**src/rtl/btb_update_ctrl.sv**
```systemverilog
// Write-side controller for the 1024x32 BTB: a coalescing update queue that drains
// in fetch-idle cycles, forces a write after sustained starvation, and forwards pending targets.
module btb_update_ctrl #(
    parameter int DEPTH        = 4,
    parameter int STARVE_LIMIT = 8
) (
    input  logic        i_clk,
    input  logic        i_rst_n,
    input  logic        i_upd_valid,
    input  logic [31:0] i_upd_pc,
    input  logic [31:0] i_upd_target,
    output logic        o_upd_ready,
    input  logic        i_fetch_req,
    input  logic [31:0] i_fetch_pc,
    output logic        o_fetch_stall,
    output logic        o_fwd_hit,
    output logic [31:0] o_fwd_data,
    output logic        o_btb_wren,
    output logic [9:0]  o_btb_addr,
    output logic [31:0] o_btb_wdata
);

    localparam int PTR_W = $clog2(DEPTH);
    localparam int CNT_W = PTR_W + 1;
    localparam int STV_W = $clog2(STARVE_LIMIT + 1);

    typedef enum logic [1:0] {
        ST_IDLE,
        ST_PEND,
        ST_FORCE
    } state_e;

    state_e             state_q, state_d;
    logic [PTR_W-1:0]   head_q, head_d;
    logic [PTR_W-1:0]   tail_q, tail_d;
    logic [CNT_W-1:0]   count_q, count_d;
    logic [STV_W-1:0]   starve_q, starve_d;
    logic [9:0]         idx_q  [DEPTH];
    logic [9:0]         idx_d  [DEPTH];
    logic [31:0]        data_q [DEPTH];
    logic [31:0]        data_d [DEPTH];

    logic [9:0]         upd_idx, fetch_idx;
    logic [DEPTH-1:0]   vld, upd_match, fetch_match;
    logic               full, wren, accept, bypass, overwrite, alloc, blocked;
    logic               unused_pc_bits;

    assign upd_idx        = i_upd_pc[11:2];
    assign fetch_idx      = i_fetch_pc[11:2];
    assign unused_pc_bits = ^{i_upd_pc[31:12], i_upd_pc[1:0], i_fetch_pc[31:12], i_fetch_pc[1:0]};

    // Slot i is live when its distance from head (mod DEPTH) is below count.
    always_comb begin
        vld         = '0;
        upd_match   = '0;
        fetch_match = '0;
        for (int i = 0; i < DEPTH; i++) begin
            vld[i]         = {1'b0, PTR_W'(i) - head_q} < count_q;
            upd_match[i]   = vld[i] && (idx_q[i] == upd_idx);
            fetch_match[i] = vld[i] && (idx_q[i] == fetch_idx);
        end
    end

    assign full      = (count_q == CNT_W'(DEPTH));
    assign wren      = (count_q != '0) &&
                       ((state_q == ST_FORCE) || ((state_q == ST_PEND) && !i_fetch_req));
    assign accept    = i_upd_valid && o_upd_ready;
    assign bypass    = accept && wren && upd_match[head_q];
    assign overwrite = accept && (|upd_match) && !bypass;
    assign alloc     = accept && !(|upd_match);
    assign blocked   = (state_q == ST_PEND) && full && i_fetch_req;

    assign o_upd_ready   = !full || wren;
    assign o_btb_wren    = wren;
    assign o_fetch_stall = wren && (state_q == ST_FORCE);
    assign o_btb_addr    = wren ? idx_q[head_q] : fetch_idx;
    assign o_btb_wdata   = !wren ? '0 : (bypass ? i_upd_target : data_q[head_q]);
    assign o_fwd_hit     = |fetch_match;

    // Indices are unique, so OR-reducing the matching slots yields the single hit.
    always_comb begin
        o_fwd_data = '0;
        for (int i = 0; i < DEPTH; i++) begin
            if (fetch_match[i]) o_fwd_data = o_fwd_data | data_q[i];
        end
    end

    always_comb begin
        idx_d  = idx_q;
        data_d = data_q;
        for (int i = 0; i < DEPTH; i++) begin
            if (overwrite && upd_match[i]) data_d[i] = i_upd_target;
        end
        if (alloc) begin
            idx_d[tail_q]  = upd_idx;
            data_d[tail_q] = i_upd_target;
        end
        head_d  = head_q + PTR_W'(wren);
        tail_d  = tail_q + PTR_W'(alloc);
        count_d = count_q + CNT_W'(alloc) - CNT_W'(wren);
    end

    always_comb begin
        starve_d = '0;
        if (blocked && (starve_q != STV_W'(STARVE_LIMIT - 1))) starve_d = starve_q + 1'b1;
        if (count_d == '0)
            state_d = ST_IDLE;
        else if (blocked && (starve_q == STV_W'(STARVE_LIMIT - 1)))
            state_d = ST_FORCE;
        else
            state_d = ST_PEND;
    end

    always_ff @(posedge i_clk or negedge i_rst_n) begin
        if (!i_rst_n) begin
            state_q  <= ST_IDLE;
            head_q   <= '0;
            tail_q   <= '0;
            count_q  <= '0;
            starve_q <= '0;
            for (int i = 0; i < DEPTH; i++) begin
                idx_q[i]  <= '0;
                data_q[i] <= '0;
            end
        end else begin
            state_q  <= state_d;
            head_q   <= head_d;
            tail_q   <= tail_d;
            count_q  <= count_d;
            starve_q <= starve_d;
            idx_q    <= idx_d;
            data_q   <= data_d;
        end
    end

endmodule

```
**config.mk**
```make
export PLATFORM = asap7
export DESIGN_NAME = btb_update_ctrl
export DESIGN_NICKNAME = d
export VERILOG_FILES = /design/src/rtl/btb_update_ctrl.sv
export SDC_FILE = /design/constraint.sdc
export NUM_CORES = 1
export LEC_CHECK = 0
export ABC_AREA = 0
export BUFFER_PORTS_ARGS = -buffer_cell BUFx2_ASAP7_75t_R
export CAP_MARGIN = 15
export CORE_AREA = 1 1 23 23.2
export CORNER = TC
export CTS_CLUSTER_DIAMETER = 10
export CTS_CLUSTER_SIZE = 24
export DETAILED_ROUTE_END_ITERATION = 8
export DIE_AREA = 0 0 24 24.2
export GPL_TIMING_DRIVEN = 0
export MAX_ROUTING_LAYER = M5
export REMOVE_ABC_BUFFERS = 1
export SLEW_MARGIN = 20
export SYNTH_ARGS = -nofsm -noshare
export SYNTH_HDL_FRONTEND = slang
export SYNTH_SLANG_ARGS = --single-unit
```
**constraint.sdc**
```tcl
# times in ps, capacitances in fF
create_clock -name i_clk -period 450 [get_ports i_clk]
set_clock_uncertainty 15 [all_clocks]
set_input_delay 67.5 -clock i_clk [delete_from_list [all_inputs] [get_ports i_clk]]
set_output_delay 67.5 -clock i_clk [all_outputs]
set_load 2 [all_outputs]
```
# == Word level (Yosys, flattened, before mapping) ==
# Index checks and enable logic that the tools add are counted.
# Widths: inputs -> output; s select.
# word_totals
reg_bits,181
in_bits,100
output_inout_bits,78
# classes
n_mux,29
eq_ne,13
reduce_logical,36
n_lt_le_gt_ge,8
addsub,9
bitwise_logic,5
# ops
cell,count
$mux 32,13
$bwmux 128,1
$mux 128,1
$or 32x32->32,3
$eq 10x10->1,8
$bmux 32 s2,1
$demux 32 s2,1
$bwmux 40,1
$mux 10,4
$logic_and 1x1->1,26
$bmux 10 s2,1
$demux 10 s2,1
$lt 2x3->1,4
$reduce_or 4->1,2
$ge 3x3->1 const B,2
$not 2->3,2
$add 2x1->2,2
$add 4x1->4 const B,1
$eq 4x3->1 const B,1
$logic_not 1->1,4
$mux 2,2
$mux 4,1
$ne 4x3->1 const B,1
$sub 1x2->2 const A,2
other kinds (13),15

# == Logic depth before layout (Yosys ltp) ==
# Gate-level depths: netlist of the first run.
# logic_depth
word_depth,14
depth_mapped,12
mapped_depth_nobuf,10

# == Worst setup path after synthesis of the first run ==
# Ideal clock, no wire load.
# synth_timing
kind,in2reg
from,input port i_upd_pc[9]
to,register state_q[0]
path_stages,11
required_ps,426.6
setup_time_ps,8.4
t_arrival_ps,412.7
n_path_buf,1
slack_ps,13.9
path_cell_list,BUFx4f -> XOR2x2 -> AND4x1 -> AND3x4 -> AOI211x1 -> AO21x1 -> AOI21x1 -> FAx1 -> XNOR2x2 -> XNOR2x2 -> OA33x2
# synth_between
elab_chain_len,9
# synth_rtl
element,line_no,rtl
start: declaration,10,"input logic [31:0] i_upd_pc,"
$eq 10x10->1,59,upd_match[i] = vld[i] && (idx_q[i] == upd_idx);
$logic_and 1x1->1,59,
$reduce_or 4->1 (*),70,assign alloc = accept && !(|upd_match);
$logic_not 1->1 (*),70,
$logic_and 1x1->1 (*),70,
$add 3x1->3 (*),100,count_d = count_q + CNT_W'(alloc) - CNT_W'(wren);
$sub 3x1->3 (*),100,
named net count_d[2],36,"logic [CNT_W-1:0] count_q, count_d;"
$logic_not 3->1 (*),106,if (count_d == '0)
$mux 2 (*),106,
named net state_d[0],33,"state_e state_q, state_d;"
end signal: assignment,126,state_q <= state_d;
end: declaration,33,
# Mark *: on every way through the listed nets, which the timed path passes. The rest lies on a longest branch.
# A chain may end at the register's enable or synchronous reset.

# == Worst setup path in the final report of the first run ==
# layout_timing
from,register head_q[1]
to,output port o_btb_wdata[17]
# layout_between
elab_chain_len,8
# layout_rtl
element,line_no,rtl
start: declaration,34,"logic [PTR_W-1:0] head_q, head_d;"
start signal: assignment,117,head_q <= '0;
start signal: assignment,127,head_q <= head_d;
$sub 1x2->2 or $sub 2x2->2 (tied branches),58,"vld[i] = {1'b0, PTR_W'(i) - head_q} < count_q;"
$lt 2x3->1,58,
$logic_and 1x1->1,59,
$bmux 1 s2,68,assign bypass = accept && wren && upd_match[head_q];
$mux 1 (implied by the code),68,
$logic_and 1x1->1,68,
$mux 32 (*) (2 in a row),77,assign o_btb_wdata = !wren ? '0 : (bypass ? i_upd_target : data_q[head_q]);
end: declaration,20,output logic [31:0] o_btb_wdata
# Mark *: on every way between the ends. The rest lies on a longest branch, timed or not. The select of a mux whose other input is x is not followed.

==> flow_summary.yaml, run 1 <==
clock_tree:
  cts_num_sinks: 181
  htreeDepth: 4
  cts_root_buffer: "BUFx8"
  clockBufferDepth: 2
  clkTransAtPathRegs_ps: 14
  numCtsBuffers: 17
  cts_tree: "done"
  clkLatencyLatePin_ps: 87
sta:
  setup_ws_ps: -94.6
  clock.fmax_mhz: 1840
  tightest_slew_ps: 173
  timing.final.max_slew_violations: 0
  final.min_clock_period_ps: 545
  relSlewSlack_pct: 46.1
  rsz0062_at_grt: "true"
  min_period_over_period_pct: 121
  hold_viol_final: 0
  setup_viol: 124
  fin_setup_tns_ps: -6031
layout:
  stdcell_area_um2: 239
  nFillCells: 2333
  drive_gt1_share_pct: 42.2
  syn_to_final_growth_pct: 25.2
  fin_util_pct: 49.8
  diodes: 0
  nets: 1862
power_and_ir_drop:
  ir_drop_v: 0.00697
  power_density_nw_per_um2: 15200
  p_leak_nw: 210
  total_power_w: 0.00363
setup_path:
  cp-end-kind: "output pin"
  critPathKind: "reg -> out"
  arrival_ps: 462
  path_max_fanout: 8
  cp.required_ps: 368
  start_kind: "register"
routing:
  wl_um: 5750
  vias: 15400
  via_per_inst: 7.98
  drtIter0Drc: 430
  ant_nets: 0
  drc: 0
  wl_per_cell_um: 2.97
  first_pass_iters: 4
logic_synthesis:
  synthCells: 1353
  ys_seq_area_share_pct: 35.9
  synthTopCellsByArea: "DFFASRHQNx1 (36%), OAI22x1 (9.5%), NAND2x1 (8.4%), OA211x2 (5.2%), OA21x2 (3.7%)"
  ys_warn_count: 1
  yosys.area.top_type: "DFFASRHQNx1"
  synth_cell_types: 45
  post_synth.cell_area_avg_um2: 0.141
  synthFlopType: "DFFASRHQNx1"
  synth_top_area_share_pct: 35.9
  async_reset_ff_share_pct: 100
  synth-seq-cells: 181
  syn-cell-area_um2: 191
hold_path:
  hp-class: "in -> reg"
global_routing:
  grt.total_usage_pct: 15.3
  grt_pass1_vias: 13400
  grt_first_pass_wirelength_um: 8320
  overflow: 0
  grt_max_degree: 66
floorplan:
  dieArea_um2: 581
  die_w_um: 24
  dieHeight_um: 24.2
  boundaryPins: 178
  coreArea_um2: 479
  initial_core_util_pct: 39.8
  rows: 81
job:
  drv_cap: 0
status:
  violations: "negative setup slack"
  status: "finished, violations left"
placement:
  postPlaceCellArea_um2: 214
  dp_hpwl_um: 3690
  gp_congestion: 0.636
  port_buffers: 133
what timing repair did:
item	in CTS	in global routing
endpoints found under the setup margin	251	146
cloned	12	3
gates resized for setup	130	31
setup buffers	72	34
pin swaps	65	42
endpoints found under the hold margin	77	3
hold buffers	8	2
placed cells by master, fill, tap and decap left out, drive strengths merged, types with 53 or more instances in the layout:
| cell type | synthesis | routed |
|---|---|---|
| BUF | 127 | 351 |
| NAND2 | 185 | 185 |
| DFFASRHQN | 181 | 181 |
| TIEHI | 1 | 181 |
| INV | 136 | 147 |
| OAI22 | 124 | 124 |
| OA211 | 85 | 85 |
| OA21 | 69 | 71 |
| OR2 | 65 | 65 |
| AO21 | 53 | 53 |
flip-flops by register name, summed over array words and instances (netlist names):
name      count
idx_q        40
starve_q      4
tail_q        2
data_q      128
state_q       2
head_q        2
count_q       3
cell type report:
| type | count | area [µm²] | area share (%) |
|---|---|---|---|
| multi-input cells | 913 | 106 | 44.5 |
| well taps | 162 | 4.72 | 1.98 |
| inverters | 136 | 6.21 | 2.60 |
| clock buffers | 24 | 6.46 | 2.70 |
| flip-flops and latches | 181 | 68.6 | 28.7 |
| clock inverters | 7 | 0.744 | 0.311 |
| tie cells | 181 | 7.92 | 3.31 |
| repair buffers | 327 | 37.6 | 15.7 |
| repair inverters | 4 | 0.481 | 0.201 |
cells in the mapped netlist (3+ instances only):
| master | number |
|---|---|
| AND2x2 | 19 |
| BUFx3 | 17 |
| AO221x1 | 3 |
| OAI22x1 | 124 |
| XOR2x1 | 17 |
| BUFx4f | 4 |
| XNOR2x2 | 37 |
| BUFx6f | 17 |
| BUFx12f | 4 |
| OA21x2 | 69 |
| OR2x2 | 65 |
| INVx1 | 134 |
| AND3x1 | 25 |
| AO21x1 | 53 |
| OR3x1 | 17 |
| AO22x1 | 6 |
| OA22x2 | 7 |
| XOR2x2 | 34 |
| DFFASRHQNx1 | 181 |
| AND4x1 | 42 |
| BUFx2 | 85 |
| OA222x2 | 32 |
| NAND2x1 | 184 |
| NOR2x1 | 14 |
| OA211x2 | 85 |
| OR4x1 | 12 |
| NAND3x1 | 4 |
| OAI21x1 | 37 |
| AND5x1 | 4 |
worst max-delay path: stages, from the launching register on:
cell	delay [ps]
DFFASRHQNx1	70
BUFx6f	28
BUFx12f	19
NAND3x2	16
AO31x2	27
AND5x2	35
AND4x2	38
AO221x2	34
NAND2x2	13
BUFx6f	28
BUFx12f	22
AO21x1	22
BUFx3	19
final timing paths:
path	startpoint	to	slack [ps]	cells past startpoint
min	i_upd_target[21]	data_q[117]$_DFF_PN0_	4	3
max reg2reg	head_q[0]$_DFF_PN0_	state_q[0]$_DFF_PN0_	-17	14
min reg2reg	starve_q[3]$_DFF_PN0_	state_q[1]$_DFF_PN0_	46	1
max in group asynchronous	i_rst_n	idx_q[32]$_DFFE_PN0P_	261	5
min in group asynchronous	i_rst_n	data_q[9]$_DFF_PN0_	12	3
max	head_q[1]$_DFF_PN0_	o_btb_wdata[17]	-95	12
power by group:
part / switching, W / leakage (nW) / internal (W)
clock: 0.000210 / 10.9 / 0.000309
combinational: 0.000972 / 168 / 0.00111
sequential: 0.000229 / 31.3 / 0.000792
total: 0.00141 / 210 / 0.00221
per-layer routing:
| metal | GRT usage, % | wire, µm |
|---|---|---|
| M3 | 23.6 | 2860 |
| M4 | 3.60 | 680 |
| M6 | - | 0 |
| M5 | 2.18 | 97 |
| M2 | 28.0 | 2110 |
| M7 | - | 0 |
cells by family after synthesis:
group,after synthesis,share of synthesized area [%]
flops,181,35.9
compound gates,426,28.2
buf+inv,263,9.25
simple gates,392,18.9
xor+xnor,88,7.52
other cells,1,0.0229
fa+ha+maj,2,0.176
through the flow:
| step | hold slack [ps] | cells | worst slack [ps] |
|---|---|---|---|
| 3_3_place_gp | 50.0 | 1701 | -1112 |
| 4_1_cts | 1.72 | 1898 | -90.4 |
| 5_1_grt | 0.340 | 1935 | -106 |
| 6_report | 4.12 | 1935 | -94.6 |
| 3_5_place_dp | 47.4 | 1777 | -305 |
| 2_1_floorplan | 31.3 | 1406 | -812 |
No activity file was read; power rests on OpenSTA's default activity.
==> inputs of run 2 (changes only) <==
==> constraint.sdc (replaced) <==
# times in ps, capacitances in fF
create_clock -name i_clk -period 450 [get_ports i_clk]
set_clock_uncertainty 15 [all_clocks]
set_input_delay 90 -clock i_clk [delete_from_list [all_inputs] [get_ports i_clk]]
set_output_delay 90 -clock i_clk [all_outputs]
set_load 2 [all_outputs]
==> run 2 against run 1 <==
Effect of this change:
- critical path type unchanged
- largest cell class unchanged
- wire length grew 0.82%
- design area is 0.66% higher
- hold slack better by 2.1 ps
- the flow still finishes with violations (negative setup slack)
- die area did not move
- combinational power rose by 3%
- setup slack worse by 23 ps
- sequential cell count unchanged
- first-iteration DRC count grew 3.7%
- non-clock buffer count decreased by 3
- register-to-register slack got worse by 3 ps
==> flow_summary.yaml, run 2 (synthesis gave the netlist of run 1 again) <==
sta:
  setup_ws_ps: -117
  tightest_slew_ps: 174
  setup_viol: 117
  fin_setup_tns_ps: -7629
  relSlewSlack_pct: 45.5
  min_period_over_period_pct: 126
  hold_viol_final: 0
  rsz0062_at_grt: "true"
  clock.fmax_mhz: 1760
  final.min_clock_period_ps: 567
  timing.final.max_slew_violations: 0
routing:
  via_per_inst: 8.10
  vias: 15700
  drc: 0
  wl_um: 5800
  wl_per_cell_um: 3.00
  ant_nets: 0
  drtIter0Drc: 446
  first_pass_iters: 4
floorplan:
  rows: 81
  dieArea_um2: 581
  die_w_um: 24
  initial_core_util_pct: 39.8
  boundaryPins: 178
  coreArea_um2: 479
  dieHeight_um: 24.2
clock_tree:
  clkTransAtPathRegs_ps: 14
  cts_num_sinks: 181
  cts_root_buffer: "BUFx8"
  cts_tree: "done"
  numCtsBuffers: 17
  clkLatencyLatePin_ps: 86
  clockBufferDepth: 2
  htreeDepth: 4
power_and_ir_drop:
  combPwrFrac_pct: 58.2
  ir_drop_v: 0.00708
  power_switching_w: 0.00143
  clkPwrFrac_pct: 14.1
  power.share.sequential_pct: 27.7
  power_density_nw_per_um2: 15300
  p_int_w: 0.00226
  swShare_pct: 38.7
  p_leak_nw: 213
placement:
  port_buffers: 133
  postPlaceCellArea_um2: 214
  dp_hpwl_um: 3690
  gp_congestion: 0.636
setup_path:
  startpoint: "head_q[1]$_DFF_PN0_"
  path_max_fanout: 8
  critPathKind: "reg -> out"
  arrival_ps: 462
  r2r-start: "head_q[0]$_DFF_PN0_"
  cp.required_ps: 345
  cp-end-kind: "output pin"
  start_kind: "register"
layout:
  nets: 1860
  top_register: "data_q"
  drive_gt1_share_pct: 42.3
  largest_reg_flops: 128
  stdcell_area_um2: 241
  syn_to_final_growth_pct: 26.0
  layout_common_cells: "DFFASRHQNx1 (181), TIEHIx1 (181), NAND2x1 (179)"
  nFillCells: 2303
  diodes: 0
  largest_registers: "data_q x128, idx_q x40, starve_q x4"
global_routing:
  grt_first_pass_wirelength_um: 8330
  overflow: 0
  grt.total_usage_pct: 15.3
  grt_pass1_vias: 13400
  grt_max_degree: 68
job:
  drv_cap: 0
hold_path:
  hp-class: "in -> async"
status:
  violations: "negative setup slack"
  status: "finished, violations left"
## run 2: cell types whose count changed in the layout (fill, tap and decap cells not counted), sizes merged
cell,previous run,this run
BUF,351,348
INV,147,148
## run 2: worst paths after layout
check | endpoint | slack (ps) | cells after the start
max in group asynchronous | idx_q[32]$_DFFE_PN0P_ | 251 | 4
min in group i_clk | data_q[31]$_DFF_PN0_ | 17 | 2
max | o_btb_wdata[22] | -117 | 12
min | data_q[47]$_DFF_PN0_ | 6 | 2
max reg2reg | data_q[58]$_DFF_PN0_ | -20 | 15
min reg2reg | state_q[1]$_DFF_PN0_ | 48 | 1
## run 2: critical path, stage by stage, from the launching register on
cell and delay, ps:
DFFASRHQNx1 71, BUFx6f 29, BUFx12f 19, NAND3x2 16, AO31x2 27, AND5x2 35
AND4x2 38, AO221x2 33, NAND2x2 13, BUFx6f 28, BUFx12f 22, AO21x1 22
BUFx3 19
## run 2: what timing repair did
item,4_1_cts,5_1_grt
resized for setup,141,63
gates cloned,14,5
endpoints found under the setup margin,251,149
hold buffers,1,0
endpoints found under the hold margin,4,0
setup buffers,73,36
pin swaps,66,55
## run 2: stage by stage
step | hold slack, ps | util (%) | power [W] | setup WS [ps] | std cells
2_1_floorplan | 45.4 | - | 0.00247 | -812 | 1406
3_5_place_dp | 47.4 | 44.6 | 0.00287 | -328 | 1777
5_1_grt | 4.42 | 50.2 | 0.00380 | -129 | 1933
3_3_place_gp | 50.0 | 42.0 | 0.00271 | -1112 | 1701
4_1_cts | 12.8 | 48.8 | 0.00356 | -113 | 1894
6_report | 6.24 | 50.2 | 0.00369 | -117 | 1933
## run 2: area by class of cell
class,count,area (µm²),share of cell area (%)
Tap cell,162,4.72,1.96
Sequential cell,181,68.6,28.5
Timing Repair Buffer,324,38.9,16.2
Clock inverter,7,0.744,0.309
Clock buffer,24,6.46,2.69
Tie cell,181,7.92,3.29
Multi-Input combinational cell,913,106,44.2
Timing Repair inverter,5,0.627,0.261
Inverter,136,6.23,2.59
## run 2: power by group through the flow
stage / logic [W] / registers, W / clock network, W
6_report: 0.00215 / 0.00102 / 0.000520
5_1_grt: 0.00223 / 0.00104 / 0.000540
4_1_cts: 0.00202 / 0.00102 / 0.000522
3_5_place_dp: 0.00182 / 0.00105 / 0
3_3_place_gp: 0.00160 / 0.00111 / 0
2_1_floorplan: 0.00139 / 0.00108 / 0
## run 2: metal layers
layer | vias to the layer above | GRT usage, % | share of wire (%) | routed length [µm]
M1 | 5365 | - | - | -
M2 | 8946 | 28.4 | 37 | 2120
M3 | 1230 | 23.6 | 49 | 2840
M4 | 119 | 3.27 | 12 | 722
M5 | 0 | 2.17 | 1.9 | 113
M6 | 0 | - | 0 | 0
M7 | - | - | 0 | 0
==> inputs of run 3 (changes only) <==
--- a/config.mk
+++ b/config.mk
@@ -5,15 +5,15 @@
 export SDC_FILE = /design/constraint.sdc
 export NUM_CORES = 1
 export LEC_CHECK = 0
-export ABC_AREA = 0
+export ABC_AREA = 1
 export BUFFER_PORTS_ARGS = -buffer_cell BUFx2_ASAP7_75t_R
 export CAP_MARGIN = 15
-export CORE_AREA = 1 1 23 23.2
+export CORE_AREA = 1 1 25.7 25.9
 export CORNER = TC
 export CTS_CLUSTER_DIAMETER = 10
 export CTS_CLUSTER_SIZE = 24
 export DETAILED_ROUTE_END_ITERATION = 8
-export DIE_AREA = 0 0 24 24.2
+export DIE_AREA = 0 0 26.7 26.9
 export GPL_TIMING_DRIVEN = 0
 export MAX_ROUTING_LAYER = M5
 export REMOVE_ABC_BUFFERS = 1
==> run 3 against run 2 <==
Effect of this change:
- the flow still finishes with violations (negative setup slack)
- critical endpoint is now o_btb_wdata[23]
- maximum frequency fell by 0.19%
- largest power group unchanged
- global-route usage fell by 0.50 points
- cell count rose by 16%
- first-iteration DRC count fell by 22%
- utilization rose by 1.2 points
- largest cell class unchanged
- non-clock buffer count rose by 93
- combinational power rose by 21%
- wire length rose by 23%
- critical path type unchanged
==> flow_summary.yaml, run 3 <==
layout:
  largest_reg_flops: 128
  mostFrequentLayoutCell: "INVx1"
  largest_registers: "data_q x128, idx_q x40, starve_q x4"
  top_register: "data_q"
  nets: 2157
  layout_common_cells: "INVx1 (189), DFFASRHQNx1 (181), TIEHIx1 (181)"
  layout.cells.non_filler: 2251
  nFillCells: 2669
  diodes: 0
  drive_gt1_share_pct: 48.3
  seq_area_um2: 68.6
  multi_input_area_um2: 151
  syn_to_final_growth_pct: 28.8
setup_path:
  critPathMaxStageDelay_ps: 89
  crit_top_cell: "NAND2x1"
  startpoint: "idx_q[12]$_DFFE_PN0P_"
  path_max_fanout: 8
  cp-end-kind: "output pin"
  critPathKind: "reg -> out"
  cp_cell_sequence: "XOR2x2, NAND2x1, NOR2x1, NAND2x1, NOR2x2, NAND2x1, NAND2x1, OAI21x1, BUFx6f, BUFx12f, BUFx12f, AND3x1, AO21x1, BUFx3"
  arrival_ps: 463
  r2r-end: "data_q[113]$_DFF_PN0_"
  start_kind: "register"
  cp.required_ps: 345
  r2r_cells: 21
  reg2reg_slack_ps: -61
  r2r-start: "head_q[1]$_DFF_PN0_"
  crit_slowest_cell: "DFFASRHQNx1"
power_and_ir_drop:
  p_leak_nw: 308
  power_density_nw_per_um2: 13200
  ir_drop_v: 0.00414
status:
  status: "finished, violations left"
  violations: "negative setup slack"
sta:
  tightest_slew_ps: 200
  clock.fmax_mhz: 1760
  fin_setup_tns_ps: -13735
  hold_viol_final: 0
  final.min_clock_period_ps: 568
  relSlewSlack_pct: 37.4
  setup_ws_ps: -118
  timing.final.max_slew_violations: 0
  whs_ps: 14.7
  min_period_over_period_pct: 126
  rsz0062_at_grt: "true"
  setup_viol: 245
logic_synthesis:
  yosys.area.top_type: "DFFASRHQNx1"
  yosys-top-cells-count: "INVx1 (195), DFFASRHQNx1 (181), OAI21x1 (138), NAND2x2 (128), NAND3x2 (128)"
  ys_seq_area_share_pct: 28.4
  post_synth.cell_area_avg_um2: 0.153
  synth_cell_types: 44
  synthTopCellsByArea: "DFFASRHQNx1 (28%), NAND3x2 (15%), NAND2x2 (7.7%), OAI21x1 (6.7%), NAND2x1 (4.5%)"
  syn-cell-area_um2: 241
  synthFlopType: "DFFASRHQNx1"
  synthCells: 1574
  synth_top_area_share_pct: 28.4
  synth-seq-cells: 181
  ys_warn_count: 1
  yosysMostFrequentCell: "INVx1"
  async_reset_ff_share_pct: 100
floorplan:
  boundaryPins: 178
  initial_core_util_pct: 39.9
  rows: 91
  dieHeight_um: 26.9
  dieArea_um2: 718
  coreArea_um2: 605
  die_w_um: 26.7
placement:
  placed_cells: 2000
  port_buffers: 133
  dp_hpwl_um: 4350
  gp_congestion: 0.591
clock_tree:
  clkTransAtPathRegs_ps: 14
  cts_tree: "done"
  cts_root_buffer: "BUFx8"
  cts_num_sinks: 181
  clkLatencyLatePin_ps: 83
  htreeDepth: 4
  numCtsBuffers: 17
  clockBufferDepth: 2
routing:
  vias: 17500
  drc: 0
  wl_per_cell_um: 3.16
  ant_nets: 0
  wl_um: 7110
  via_per_inst: 7.79
  first_pass_iters: 4
  drtIter0Drc: 348
global_routing:
  grt_max_degree: 78
  grt.total_usage_pct: 14.8
  grt_first_pass_wirelength_um: 9770
  grt_pass1_vias: 15200
  overflow: 0
hold_path:
  hp-class: "in -> async"
job:
  drv_cap: 0
-- run 3: changes by cell type after synthesis, moves of 60 or more --
cell,previous run,this run
NAND3x2,0,128
OA211x2,85,0
OR2x2,65,0
OAI22x1,124,11
NAND2x1,184,124
INVx1,134,195
NAND2x2,1,128
OAI21x1,37,138
-- run 3: power by group --
part,switching (W),internal (W),total (W)
registers,0.000181,0.000772,0.000953
logic,0.00136,0.00125,0.00261
clock network,0.000220,0.000323,0.000543
-- run 3: metal layers --
metal	wire [µm]	global-route usage, %	vias to the layer above
M6	0	-	0
M5	167	2.38	0
M7	0	-	-
M2	2520	27.0	10300
M1	-	-	5815
M3	3690	23.7	1308
M4	734	2.39	141
-- run 3: layout make-up --
class,instances,share of cell area (%)
Clock buffer,25,2.17
Clock inverter,7,0.216
Inverter,205,3.46
Multi-Input combinational cell,1040,48.6
Sequential cell,181,22.1
Tap cell,182,1.71
Tie cell,181,2.55
Timing Repair Buffer,417,18.5
Timing Repair inverter,13,0.722
-- run 3: stage by stage --
stage          util, %  setup WS (ps)  power [W]  area [µm²]
2_1_floorplan        -           -387    0.00268         231
3_3_place_gp      40.7           -597    0.00300         246
3_5_place_dp      43.6           -274    0.00309         264
4_1_cts           49.6           -111    0.00397         300
5_1_grt           51.4           -132    0.00422         311
6_report          51.4           -118    0.00410         311
-- run 3: logic make-up (layout without fill, tap and decap cells) --
kind of cell / count (synthesis) / in the layout / synth area share [%]
compound gates: 413 / 413 / 20.6
xor+xnor: 68 / 68 / 4.57
fa+ha+maj: 1 / 1 / 0.0845
buf+inv: 357 / 667 / 11.3
flops: 181 / 181 / 28.4
other cells: 1 / 181 / 0.0181
simple gates: 553 / 558 / 35.0
-- run 3: worst max path at each step --
stage                                  to
floorplan           data_q[100]$_DFF_PN0_
global placement    data_q[105]$_DFF_PN0_
detailed placement         o_fwd_data[26]
CTS                       o_btb_wdata[23]
global route              o_btb_wdata[23]
finish                    o_btb_wdata[23]
-- run 3: critical path, delay by kind of cell (launching register included) --
kind	cells	cell delay [ps]
AO/OA/AOI/OAI	2	37
XOR/XNOR	1	44
buffers and inverters	4	83
flip-flops	1	89
AND/OR/NAND/NOR	7	120
-- run 3: what timing repair did --
item / in CTS / in global routing
setup buffers: 146 / 56
gates resized for setup: 304 / 139
pin swaps: 144 / 150
hold buffers: 1 / 0
endpoints found under the hold margin: 26 / 0
endpoints found under the setup margin: 250 / 246
gates cloned: 19 / 7
